==> config.mk <==
export PLATFORM = ihp-sg13g2
export DESIGN_NAME = lfsr_gen
export DESIGN_NICKNAME = d
export VERILOG_FILES = /design/src/rtl/lfsr_gen_pkg.sv /design/src/rtl/lfsr_gen.sv
export SDC_FILE = /design/constraint.sdc
export NUM_CORES = 1
export LEC_CHECK = 0
export ABC_AREA = 1
export BUFFER_PORTS_ARGS = -buffer_cell sg13g2_buf_2
export CELL_PAD_IN_SITES_DETAIL_PLACEMENT = 0
export CELL_PAD_IN_SITES_GLOBAL_PLACEMENT = 1
export CORE_MARGIN = 24
export CORE_UTILIZATION = 41
export DETAILED_ROUTE_END_ITERATION = 10
export PLACE_DENSITY_LB_ADDON = 0.08
export SYNTH_ARGS = -nofsm -noshare
export SYNTH_HDL_FRONTEND = slang
export SYNTH_SLANG_ARGS = --single-unit
==> constraint.sdc <==
create_clock -name clk -period 3.3 [get_ports clk]
set_clock_uncertainty 0.1 [all_clocks]
set_input_delay 0.495 -clock clk [delete_from_list [all_inputs] [get_ports clk]]
set_output_delay 0.495 -clock clk [all_outputs]
set_load 0.05 [all_outputs]
==> src/rtl/lfsr_gen_pkg.sv <==
// -----------------------------------------------------------------------------
// lfsr_pkg : shared helpers for the XNOR-form Fibonacci LFSR (lfsr_gen).
//   lfsr_taps(width)     - 64-bit tap mask, bit n-1 set for tap n
//                          (maximal-length table, widths 3..64)
//   lfsr_mask(width)     - 64-bit mask of the low 'width' bits
//   lfsr_shift(v, width) - one XNOR shift: {v[width-2:0], fb}, upper bits zero
// -----------------------------------------------------------------------------
package lfsr_pkg;

   localparam int LFSR_MAX_WIDTH = 64;

   // Sets bit n-1 for each non-zero tap number n.
   function automatic logic [LFSR_MAX_WIDTH-1:0] taps4(input int a, input int b,
                                                       input int c, input int d);
      logic [LFSR_MAX_WIDTH-1:0] m;
      m = '0;
      if (a > 0) m[a-1] = 1'b1;
      if (b > 0) m[b-1] = 1'b1;
      if (c > 0) m[c-1] = 1'b1;
      if (d > 0) m[d-1] = 1'b1;
      return m;
   endfunction

   function automatic logic [LFSR_MAX_WIDTH-1:0] lfsr_taps(input int width);
      logic [LFSR_MAX_WIDTH-1:0] m;
      case (width)
         3:  m = taps4(3, 2, 0, 0);
         4:  m = taps4(4, 3, 0, 0);
         5:  m = taps4(5, 3, 0, 0);
         6:  m = taps4(6, 5, 0, 0);
         7:  m = taps4(7, 6, 0, 0);
         8:  m = taps4(8, 6, 5, 4);
         9:  m = taps4(9, 5, 0, 0);
         10: m = taps4(10, 7, 0, 0);
         11: m = taps4(11, 9, 0, 0);
         12: m = taps4(12, 6, 4, 1);
         13: m = taps4(13, 4, 3, 1);
         14: m = taps4(14, 5, 3, 1);
         15: m = taps4(15, 14, 0, 0);
         16: m = taps4(16, 15, 13, 4);
         17: m = taps4(17, 14, 0, 0);
         18: m = taps4(18, 11, 0, 0);
         19: m = taps4(19, 6, 2, 1);
         20: m = taps4(20, 17, 0, 0);
         21: m = taps4(21, 19, 0, 0);
         22: m = taps4(22, 21, 0, 0);
         23: m = taps4(23, 18, 0, 0);
         24: m = taps4(24, 23, 22, 17);
         25: m = taps4(25, 22, 0, 0);
         26: m = taps4(26, 6, 2, 1);
         27: m = taps4(27, 5, 2, 1);
         28: m = taps4(28, 25, 0, 0);
         29: m = taps4(29, 27, 0, 0);
         30: m = taps4(30, 6, 4, 1);
         31: m = taps4(31, 28, 0, 0);
         32: m = taps4(32, 22, 2, 1);
         33: m = taps4(33, 20, 0, 0);
         34: m = taps4(34, 27, 2, 1);
         35: m = taps4(35, 33, 0, 0);
         36: m = taps4(36, 25, 0, 0);
         37: m = taps4(37, 5, 4, 3) | taps4(2, 1, 0, 0);
         38: m = taps4(38, 6, 5, 1);
         39: m = taps4(39, 35, 0, 0);
         40: m = taps4(40, 38, 21, 19);
         41: m = taps4(41, 38, 0, 0);
         42: m = taps4(42, 41, 20, 19);
         43: m = taps4(43, 42, 38, 37);
         44: m = taps4(44, 43, 18, 17);
         45: m = taps4(45, 44, 42, 41);
         46: m = taps4(46, 45, 26, 25);
         47: m = taps4(47, 42, 0, 0);
         48: m = taps4(48, 47, 21, 20);
         49: m = taps4(49, 40, 0, 0);
         50: m = taps4(50, 49, 24, 23);
         51: m = taps4(51, 50, 36, 35);
         52: m = taps4(52, 49, 0, 0);
         53: m = taps4(53, 52, 38, 37);
         54: m = taps4(54, 53, 18, 17);
         55: m = taps4(55, 31, 0, 0);
         56: m = taps4(56, 55, 35, 34);
         57: m = taps4(57, 50, 0, 0);
         58: m = taps4(58, 39, 0, 0);
         59: m = taps4(59, 58, 38, 37);
         60: m = taps4(60, 59, 0, 0);
         61: m = taps4(61, 60, 46, 45);
         62: m = taps4(62, 61, 6, 5);
         63: m = taps4(63, 62, 0, 0);
         64: m = taps4(64, 63, 61, 60);
         default: m = '0;
      endcase
      return m;
   endfunction

   function automatic logic [LFSR_MAX_WIDTH-1:0] lfsr_mask(input int width);
      logic [LFSR_MAX_WIDTH-1:0] ones;
      ones = '1;
      return ones >> (LFSR_MAX_WIDTH - width);
   endfunction

   // XNOR chain over the tapped bits, highest tap first.
   function automatic logic [LFSR_MAX_WIDTH-1:0] lfsr_shift(input logic [LFSR_MAX_WIDTH-1:0] v,
                                                            input int width);
      logic [LFSR_MAX_WIDTH-1:0] taps;
      logic                      fb;
      logic                      first;
      int unsigned               idx;
      taps  = lfsr_taps(width);
      fb    = 1'b0;
      first = 1'b1;
      for (int unsigned k = 0; k < LFSR_MAX_WIDTH; k++) begin
         idx = (LFSR_MAX_WIDTH - 1) - k;
         if (taps[idx]) begin
            if (first) fb = v[idx];
            else       fb = fb ^~ v[idx];
            first = 1'b0;
         end
      end
      return ((v << 1) | {{(LFSR_MAX_WIDTH-1){1'b0}}, fb}) & lfsr_mask(width);
   endfunction

endpackage

==> src/rtl/lfsr_gen.sv <==
// -----------------------------------------------------------------------------
// lfsr_gen : parametrised XNOR-form Fibonacci LFSR, STEP shifts per enable.
//   Parameters: WIDTH (3..64), STEP (1..WIDTH), INIT_STATE (not all-ones).
//   Ports:
//     clk        clock
//     rst        asynchronous active-high reset
//     enable     advance by STEP shifts this cycle
//     seed_load  load 'seed' this cycle (priority over enable)
//     seed       seed value; all-ones is rejected and INIT_STATE used instead
//     value      current state (registered)
//     seed_err   one-cycle pulse after a rejected seed
//     wrapped    one-cycle pulse after an advance that lands on INIT_STATE
//     adv_count  (only with LFSR_GEN_ADV_CNT_EN) shifts since last load/reset
//   Optional feature macro: LFSR_GEN_ADV_CNT_EN
// -----------------------------------------------------------------------------
module lfsr_gen
   import lfsr_pkg::*;
#(
   parameter int               WIDTH      = 32,
   parameter int               STEP       = 1,
   parameter logic [WIDTH-1:0] INIT_STATE = '0
) (
   input  logic             clk,
   input  logic             rst,
   input  logic             enable,
   input  logic             seed_load,
   input  logic [WIDTH-1:0] seed,
   output logic [WIDTH-1:0] value,
   output logic             seed_err,
`ifdef LFSR_GEN_ADV_CNT_EN
   output logic [63:0]      adv_count,
`endif
   output logic             wrapped
);

   if (WIDTH < 3 || WIDTH > LFSR_MAX_WIDTH) begin : g_bad_width
      $fatal(1, "lfsr_gen: WIDTH must be 3..64");
   end
   if (STEP < 1 || STEP > WIDTH) begin : g_bad_step
      $fatal(1, "lfsr_gen: STEP must be 1..WIDTH");
   end
   if (INIT_STATE == {WIDTH{1'b1}}) begin : g_bad_init
      $fatal(1, "lfsr_gen: INIT_STATE must not be the all-ones lock-up state");
   end

   // Combinational unroll: stage[i] is the state after i single shifts.
   logic [WIDTH-1:0] stage [STEP+1];
   logic [WIDTH-1:0] adv_value;
   logic             seed_bad;

   assign stage[0] = value;
   for (genvar gi = 0; gi < STEP; gi++) begin : g_step
      assign stage[gi+1] = WIDTH'(lfsr_shift(LFSR_MAX_WIDTH'(stage[gi]), WIDTH));
   end
   assign adv_value = stage[STEP];
   assign seed_bad  = (seed == {WIDTH{1'b1}});

   always_ff @(posedge clk or posedge rst) begin
      if (rst) begin
         value    <= INIT_STATE;
         seed_err <= 1'b0;
         wrapped  <= 1'b0;
`ifdef LFSR_GEN_ADV_CNT_EN
         adv_count <= '0;
`endif
      end else begin
         seed_err <= 1'b0;
         wrapped  <= 1'b0;
         if (seed_load) begin
            if (seed_bad) begin
               value    <= INIT_STATE;
               seed_err <= 1'b1;
            end else begin
               value <= seed;
            end
`ifdef LFSR_GEN_ADV_CNT_EN
            adv_count <= '0;
`endif
         end else if (enable) begin
            value   <= adv_value;
            wrapped <= (adv_value == INIT_STATE);
`ifdef LFSR_GEN_ADV_CNT_EN
            adv_count <= adv_count + 64'(STEP);
`endif
         end
      end
   end

endmodule

==> results of run 1 <==
synth_stat cells:
master	n	area, µm²
a21oi_1	1	9.07
a22oi_1	18	195
buf_1	8	58.1
buf_2	6	54.4
buf_4	1	14.5
dfrbpq_1	34	1670
inv_1	24	131
nand2_1	92	668
nand2_2	1	10.9
nand3_1	36	327
nand4_1	2	21.8
nor2_1	13	94.3
nor2_2	1	10.9
nor3_1	1	9.07
nor4_1	6	65.3
o21ai_1	19	172
how the worst max path moves through the flow:
stage	from	end	slack (ns)	depth (start not counted)
global placement	seed[5]	value[30]$_DFFE_PP0P_	1.54	12
floorplan	rst	seed_err$_DFF_PP0_	1.91	1
CTS	seed[5]	value[19]$_DFFE_PP0P_	1.77	12
global route	seed[5]	value[19]$_DFFE_PP0P_	1.67	12
detailed placement	seed[5]	value[19]$_DFFE_PP0P_	1.53	12
finish	seed[5]	value[19]$_DFFE_PP0P_	1.78	12
routing by layer:
| metal | part of all wire, % | vias to the layer above | routed length, µm |
|---|---|---|---|
| Metal4 | 1.1 | 0 | 103 |
| Metal3 | 46 | 26 | 4290 |
| Metal1 | - | 1083 | - |
| Metal2 | 52 | 915 | 4840 |
| Metal5 | 0 | - | 0 |
cell type report:
class / count / area, µm²
Clock buffer: 9 / 131
Clock inverter: 6 / 32.7
Fill cell: 508 / 3670
Inverter: 24 / 131
Multi-Input combinational cell: 190 / 1580
Sequential cell: 34 / 1670
Timing Repair Buffer: 93 / 800
per-stage QoR:
| step | total power [µW] | hold slack (ns) | setup WS [ns] | instance area (µm²) |
|---|---|---|---|---|
| 3_3_place_gp | 845 | 0.214 | 1.54 | 4180 |
| 2_1_floorplan | 766 | 0.331 | 1.91 | 3510 |
| 3_5_place_dp | 846 | 0.207 | 1.53 | 4180 |
| 6_report | 1050 | 0.225 | 1.78 | 4340 |
| 5_1_grt | 1100 | 0.241 | 1.67 | 4340 |
| 4_1_cts | 1060 | 0.225 | 1.77 | 4340 |
cells by family (layout without fill, tap and decap cells):
family                 Yosys count  in the layout  share of synthesized area (%)
flip-flops                      34             34                           47.5
buffers and inverters           39            132                           7.35
AO/OA/AOI/OAI                   38             38                           10.7
AND/OR/NAND/NOR                152            152                           34.4
flip-flops by register name (all words and copies together), names as in the netlist:
signal and flops:
value 32, seed_err 1, wrapped 1
where the power goes:
part / switching [µW] / internal, µW
sequential: 29.1 / 602
clock: 106 / 105
combinational: 143 / 64.3
total: 278 / 771
worst reg2reg max path: cells and delay by family (launching register included):
kind | cells | stage delay [ns]
simple gates | 5 | 0.59
flops | 1 | 0.20
==> flow_metrics.tcl, run 1 <==
set metrics [dict create \
    outcome "completed" \
    hold_path_end "value[28]$_DFFE_PP0P_" \
    cts_hold_buffers 0 \
    finalCritPeriodShare_pct 46.2 \
    grt_usage_pct 6.55 \
    grt_pass1_wl_mm 14.2 \
    die_h_um 140 \
    cts-root-buf "buf_4" \
    htree_levels 3 \
    path_max_fanout 8 \
    dpl.hpwl_mm 7.48 \
    grt_overflow_total 0 \
    ir_drop_mv 2.74 \
    syn_nets 299 \
    port_buffers 69 \
    r2r-start "value[28]$_DFFE_PP0P_" \
    core_area_mm2 0.00801 \
    power_density_mw_per_mm2 242 \
    fin_util_pct 54.2 \
    drv_fanout 0 \
    yosysSeqAreaShare_pct 47.5 \
    routed_wl_mm 9.23 \
    r2r_slack_ns 2.26 \
    path_class "input port to flip-flop" \
    rsz0062_at_grt "no" \
    numCtsBuffers 9 \
    drt_iter0_drc 150 \
    max-cap-violations 0 \
    grt_pass1_vias 2127 \
    nets 388 \
    post_cts_resize_count 0 \
    period_needed_ns 1.52 \
    grt_max_degree 9 \
    setup_tns_ns 0 \
    syn_to_final_growth_pct 23.8 \
    dpl.cell_count 341 \
    ys_types 16 \
    critical-path-top-delay-family "simple AND/OR/NAND/NOR gates" \
    crit_chain "buf_2 -> nand2_1 -> nor2_1 -> nand2_1 -> nor2_1 -> nand2_2 -> buf_1 -> buf_1 -> nand3_1 -> nand2_1 -> nand2_1 -> nand2_1" \
    path_common_cell "nand2_1" \
    busiest_layer "Metal2" \
    yosysWarningCount 1 \
    max_stage_delay_ns 0.17 \
    clk_latency_ns 0.23 \
    postCtsSetupBuffers 0 \
    antenna_found_initial 0 \
    startpoint_type "input port" \
    ys_ff_latch 34 \
    r2r-end "wrapped$_DFF_PP0_" \
    reg2reg_depth 5 \
    synthCells 263 \
    path_clk_slew_ns 0.04 \
    die_x_um 140 \
    tapCellCount 0 \
    vias 2024 \
    layout_commonest_cell "nand2_1" \
    gp_congestion 0.509 \
    drtPass1Iterations 4 \
    ant_nets 0 \
    tightest_slew_ns 0.246 \
    drive_gt1_share_pct 22.5 \
    crit_slowest_cell "buf_1" \
    drv_slew 0 \
    initial_core_util_pct 43.8 \
    tritoncts "done" \
    end_kind "flip-flop" \
    holdPathStages 2 \
    clk_path_buf_depth 2 \
    dieArea_mm2 0.0197 \
    numClockSinks 34 \
    leakage_uw 0.241 \
    synth_area_mm2 0.00351 \
    io_pins 70 \
    diodes 0 \
    final_cell_mix "nand2_1, buf_2, nand3_1" \
    fp-row-count 23 \
    metal2_usage_pct 16.0 \
    fin_cells 356 \
    grt_use_metal4_pct 0.211 \
    worst-path-buf-inv 3 \
    setup_viol 0 \
    crit_required_ns 3.31 \
    drc 0 \
    viasPerCell 5.69 \
    cp_data_arrival_time_ns 1.54 \
    holdCritStartpoint "value[28]$_DFFE_PP0P_" \
    hold_path_class "flip-flop to flip-flop" \
    metal3_usage_pct 10.6 \
    avgRoutedWirePerCell_um 25.9 \
    fmax_ghz 0.656 \
    hold_violations 0 \
    postSynthAreaPerCell_um2 13.3 \
    slew_headroom_pct 90.2 \
]
Power figures use the tool's default switching activity.
==> run 2: changes to the inputs <==
--- a/config.mk
+++ b/config.mk
@@ -10,7 +10,7 @@
 export CELL_PAD_IN_SITES_DETAIL_PLACEMENT = 0
 export CELL_PAD_IN_SITES_GLOBAL_PLACEMENT = 1
 export CORE_MARGIN = 24
-export CORE_UTILIZATION = 41
+export CORE_UTILIZATION = 38
 export DETAILED_ROUTE_END_ITERATION = 10
 export PLACE_DENSITY_LB_ADDON = 0.08
 export SYNTH_ARGS = -nofsm -noshare
==> constraint.sdc (replaced) <==
create_clock -name clk -period 1.6 [get_ports clk]
set_clock_uncertainty 0.1 [all_clocks]
set_input_delay 0.24 -clock clk [delete_from_list [all_inputs] [get_ports clk]]
set_output_delay 0.24 -clock clk [all_outputs]
set_load 0.05 [all_outputs]
==> run 2 against run 1 <==
Against the previous run:
- register-to-register slack lost 1.7 ns
- combinational power increased by 110%
- die area is 5.2% higher
- critical path depth decreased by 2
- sequential share of layout area down 0.24 points
- clock power rose by 110%
- critical path type unchanged
- largest cell class unchanged
- highest routed layer unchanged
==> flow_metrics.tcl, run 2 (synthesized netlist as in run 1, its figures left out) <==
set metrics [dict create \
    outcome "completed" \
    path_class "input port to flip-flop" \
    antenna_found_initial 0 \
    finalCritPeriodShare_pct 70.5 \
    setup_viol 0 \
    diodes 0 \
    clk_path_buf_depth 2 \
    die_h_um 144 \
    fmax_ghz 0.886 \
    cp_data_arrival_time_ns 1.13 \
    hold_path_class "input port to flip-flop" \
    drtPass1Iterations 4 \
    final_cell_mix "nand2_1, buf_2, nand3_1" \
    hold_violations 0 \
    largest_register_ffs 32 \
    pwr-share-clk_pct 20.4 \
    pwr-share-comb_pct 19.7 \
    routed_wl_mm 9.37 \
    numClockSinks 34 \
    wl_metal2_mm 4.76 \
    rsz0062_at_grt "no" \
    startpoint_type "input port" \
    period_needed_ns 1.13 \
    drv_slew 0 \
    layout_commonest_cell "nand2_1" \
    drt_iter0_drc 194 \
    port_buffers 69 \
    syn_to_final_growth_pct 24.6 \
    path_max_fanout 8 \
    tapCellCount 0 \
    tightest_slew_ns 0.238 \
    p_int_uw 1590 \
    regMostFlops "value" \
    ant_nets 0 \
    worst-path-buf-inv 3 \
    top_regs "value (32), seed_err (1), wrapped (1)" \
    numCtsBuffers 9 \
    path_clk_slew_ns 0.04 \
    core_area_mm2 0.00871 \
    grt_usage_pct 6.17 \
    grt_pass1_vias 2144 \
    setup_tns_ns 0 \
    cts-root-buf "buf_4" \
    crit_slowest_cell "buf_1" \
    drive_gt1_share_pct 23.1 \
    tritoncts "done" \
    crit_chain "buf_2 -> nand2_1 -> nor2_1 -> nand2_1 -> nor2_1 -> nand2_2 -> buf_1 -> buf_1 -> nand3_1 -> a22oi_1" \
    io_pins 70 \
    postCtsSetupBuffers 0 \
    slew_headroom_pct 90.5 \
    drv_fanout 0 \
    n_fill_cell 558 \
    gp_congestion 0.499 \
    timing.final.ws_setup_ns 0.471 \
    leakage_uw 0.286 \
    max-cap-violations 0 \
    max_stage_delay_ns 0.16 \
    grt_max_degree 9 \
    critical-path-top-delay-family "simple AND/OR/NAND/NOR gates" \
    fp-row-count 24 \
    cts_hold_buffers 0 \
    end_kind "flip-flop" \
    regArea_mm2 0.00167 \
    post_cts_resize_count 0 \
    metal4_length_um 193 \
    grt_overflow_total 0 \
    switching_share_pct 26.6 \
    seq_power_share_pct 59.9 \
    drc 0 \
    avgRoutedWirePerCell_um 26.1 \
    power_density_mw_per_mm2 497 \
    placed_cell_area_mm2 0.00421 \
    timing.hold.ws_ns 0.0946 \
    r2r_slack_ns 0.54 \
    htree_levels 3 \
    switchingPower_uw 578 \
    clk_latency_ns 0.23 \
    viasPerCell 5.67 \
    grt_pass1_wl_mm 14.4 \
    design_area_mm2 0.00437 \
    nets 391 \
    routed-wl-metal3_mm 4.42 \
    fin_util_pct 50.2 \
    vias 2034 \
    crit_required_ns 1.60 \
    dieArea_mm2 0.0208 \
    die_x_um 144 \
    dpl.hpwl_mm 7.60 \
    initial_core_util_pct 40.3 \
    multiInputGateArea_mm2 0.00158 \
    ir_drop_mv 5.01 \
    place_ws_ns 0.222 \
]
-- run 2: power by group through the flow --
stage / Combinational [µW] / Clock (µW) / Sequential (µW)
2_1_floorplan: 135 / 0 / 1440
3_3_place_gp: 434 / 0 / 1310
3_5_place_dp: 433 / 0 / 1310
4_1_cts: 435 / 449 / 1300
5_1_grt: 468 / 486 / 1310
6_report: 428 / 443 / 1300
-- run 2: metrics by stage --
stage	std cells	total power, µW
6_report	359	2170
5_1_grt	359	2270
4_1_cts	359	2190
3_5_place_dp	344	1750
3_3_place_gp	344	1750
2_1_floorplan	263	1580
-- run 2: area by class of cell --
type                            instances  share of cell area (%)
Sequential cell                        34                    38.1
Multi-Input combinational cell        190                    36.2
Timing Repair Buffer                   96                    18.9
Clock buffer                            9                    2.99
Inverter                               24                    2.99
Clock inverter                          6                   0.747
-- run 2: path summary, 6_finish.rpt --
kind	from	end	depth (start not counted)
worst max-delay path	seed[27]	value[6]$_DFFE_PP0P_	10
worst min-delay path	seed[25]	value[25]$_DFFE_PP0P_	3
worst max register to register	value[28]$_DFFE_PP0P_	wrapped$_DFF_PP0_	5
worst min register to register	value[28]$_DFFE_PP0P_	value[28]$_DFFE_PP0P_	2
max in group asynchronous	rst	value[3]$_DFFE_PP0P_	4
min in group asynchronous	rst	value[18]$_DFFE_PP0P_	2
-- run 2: worst reg2reg max path, delay by kind of cell, from the launching register on --
| kind | cells | stage delay (ns) |
|---|---|---|
| flip-flops | 1 | 0.19 |
| AND/OR/NAND/NOR | 5 | 0.61 |
-- run 2: layer usage --
| metal | vias to the layer above | share of wire (%) | track usage [%] |
|---|---|---|---|
| Metal5 | - | 0 | 0 |
| Metal4 | 0 | 2.1 | 0 |
| Metal3 | 30 | 47 | 10.4 |
| Metal2 | 919 | 51 | 14.8 |
| Metal1 | 1085 | - | - |
==> run 3: changes to the inputs <==
--- a/config.mk
+++ b/config.mk
@@ -10,7 +10,7 @@
 export CELL_PAD_IN_SITES_DETAIL_PLACEMENT = 0
 export CELL_PAD_IN_SITES_GLOBAL_PLACEMENT = 1
 export CORE_MARGIN = 24
-export CORE_UTILIZATION = 38
+export CORE_UTILIZATION = 35
 export DETAILED_ROUTE_END_ITERATION = 10
 export PLACE_DENSITY_LB_ADDON = 0.08
 export SYNTH_ARGS = -nofsm -noshare
==> constraint.sdc (replaced) <==
create_clock -name clk -period 1 [get_ports clk]
set_clock_uncertainty 0.1 [all_clocks]
set_input_delay 0.15 -clock clk [delete_from_list [all_inputs] [get_ports clk]]
set_output_delay 0.15 -clock clk [all_outputs]
set_load 0.05 [all_outputs]
==> run 3 against run 2 <==
Against the previous run:
- clock power increased by 62%
- die area increased by 5.7%
- sequential cell count did not move
- non-clock buffer count rose by 72
- first-iteration DRC count is 9.8% lower
- final area up 17%
- critical path type is now flip-flop to primary output
==> flow_metrics.tcl, run 3 (synthesized netlist as in run 1, its figures left out) <==
set metrics [dict create \
    n_fill_cell 607 \
    port_buffers 69 \
    worst-path-buf-inv 2 \
    r2r_slack_ns 0.08 \
    regArea_mm2 0.00167 \
    layout_commonest_cell "nand2_1" \
    ir_drop_mv 6.65 \
    viasPerCell 5.18 \
    seq_power_share_pct 56.7 \
    slew_headroom_pct 92.0 \
    top_regs "value (32), seed_err (1), wrapped (1)" \
    pwr-share-clk_pct 19.8 \
    holdCritStartpoint "seed[26]" \
    avgRoutedWirePerCell_um 24.0 \
    path_clk_slew_ns 0.04 \
    diodes 0 \
    reg2reg_depth 3 \
    max-cap-violations 0 \
    period_needed_ns 0.941 \
    gp_congestion 0.515 \
    dpl.hpwl_mm 8.52 \
    crit_slowest_cell "dfrbpq_1" \
    syn_to_final_growth_pct 45.8 \
    vias 2239 \
    cts-root-buf "buf_4" \
    grt_pass1_wl_mm 15.9 \
    drv_slew 0 \
    rsz0062_at_grt "yes" \
    grt_overflow_total 0 \
    regMostFlops "value" \
    setup_viol 0 \
    clk_path_buf_depth 2 \
    die_x_um 148 \
    numClockSinks 34 \
    clk_latency_ns 0.22 \
    tapCellCount 0 \
    fp-row-count 25 \
    nets 463 \
    largest_register_ffs 32 \
    r2r-start "value[23]$_DFFE_PP0P_" \
    htree_levels 3 \
    leakage_uw 0.287 \
    core_area_mm2 0.00943 \
    pwr-share-comb_pct 23.5 \
    io_pins 70 \
    setup_tns_ns 0 \
    timing.hold.ws_ns 0.0602 \
    finalCritPeriodShare_pct 94.1 \
    drtPass1Iterations 4 \
    hold_path_class "input port to flip-flop" \
    hold_path_end "value[26]$_DFFE_PP0P_" \
    initial_core_util_pct 37.2 \
    final_cell_mix "nand2_1, buf_1, buf_2" \
    power_density_mw_per_mm2 707 \
    end_kind "primary output" \
    tritoncts "done" \
    startpoint_type "flip-flop" \
    multiInputGateArea_mm2 0.00164 \
    drv_fanout 0 \
    power.total_uw 3620 \
    switchingPower_uw 967 \
    numCtsBuffers 9 \
    outcome "completed" \
    cp_data_arrival_time_ns 0.69 \
    max_stage_delay_ns 0.19 \
    critical-path-top-delay-family "buffers and inverters" \
    drc 0 \
    grt_max_degree 9 \
    ant_nets 0 \
    dieArea_mm2 0.0219 \
    antenna_found_initial 0 \
    holdPathStages 4 \
    drt_iter0_drc 175 \
    hold_violations 0 \
    drive_gt1_share_pct 25.9 \
    routed_wl_mm 10.4 \
    r2r-end "wrapped$_DFF_PP0_" \
    p_int_uw 2650 \
    grt_usage_pct 6.59 \
    path_class "flip-flop to primary output" \
    switching_share_pct 26.7 \
    die_h_um 148 \
    crit_required_ns 0.75 \
    fmax_ghz 1.06 \
    grt_pass1_vias 2412 \
    path_max_fanout 3 \
    tightest_slew_ns 0.199 \
    crit_chain "buf_1 -> buf_2" \
]
-- run 3: changes by cell type in the layout (fill, tap and decap cells not counted), sizes merged --
cell  change
buf      +73
-- run 3: how the worst max path moves through the flow --
stage                                     start                     to  slack, ns  cells past startpoint
after CTS                 value[21]$_DFFE_PP0P_              value[21]       0.01                      2
after global routing       value[4]$_DFFE_PP0P_      wrapped$_DFF_PP0_      -0.02                      5
after floorplan            value[1]$_DFFE_PP0P_   value[0]$_DFFE_PP0P_       0.05                      8
final                     value[18]$_DFFE_PP0P_              value[18]       0.06                      2
after detailed placement                seed[0]  value[27]$_DFFE_PP0P_      -0.21                     10
after global placement                 seed[31]  value[11]$_DFFE_PP0P_      -0.17                     11
-- run 3: power by group through the flow --
stage                     registers (µW)  logic [µW]  clock network [µW]
final                               2050         850                 716
after global routing                2060         930                 785
after CTS                           2050         843                 732
after detailed placement            2070         839                   0
after global placement              2060         834                   0
after floorplan                     2310         217                   0
-- run 3: cell type report --
type / count / area share [%]
flip-flops and latches: 34 / 32.6
multi-input cells: 190 / 32.0
repair buffers: 168 / 29.4
clock buffers: 10 / 2.70
inverters: 24 / 2.59
clock inverters: 6 / 0.639
-- run 3: metal layers --
metal   vias to the layer above  track usage (%)  routed length [µm]  part of all wire [%]
Metal1                     1236                -                   -                     -
Metal2                      971             15.8                5350                    52
Metal3                       32             11.0                4820                    46
Metal4                        0            0.126                 201                   1.9
Metal5                        -                0                   0                     0
-- run 3: metrics by stage --
step / setup slack, ns / util [%] / std cells / instance area, µm²
final: 0.0588 / 54.2 / 432 / 5110
after CTS: 0.0106 / 52.9 / 429 / 4990
after floorplan: 0.0468 / - / 263 / 3510
after global placement: -0.173 / 51.0 / 413 / 4810
after detailed placement: -0.214 / 51.0 / 413 / 4810
after global routing: -0.0209 / 54.2 / 432 / 5110
-- run 3: worst reg2reg max path: cells and delay by family, from the launching register on --
| family | cells | stage delay [ns] |
|---|---|---|
| flops | 1 | 0.18 |
| simple gates | 3 | 0.51 |
-- run 3: timing repair --
item                                    4_1_cts  5_1_grt
pin swaps                                     0        3
endpoints found under the setup margin        1       25
gates resized for setup                       1       18
setup buffers                                 0        3
hold buffers                                  0        0
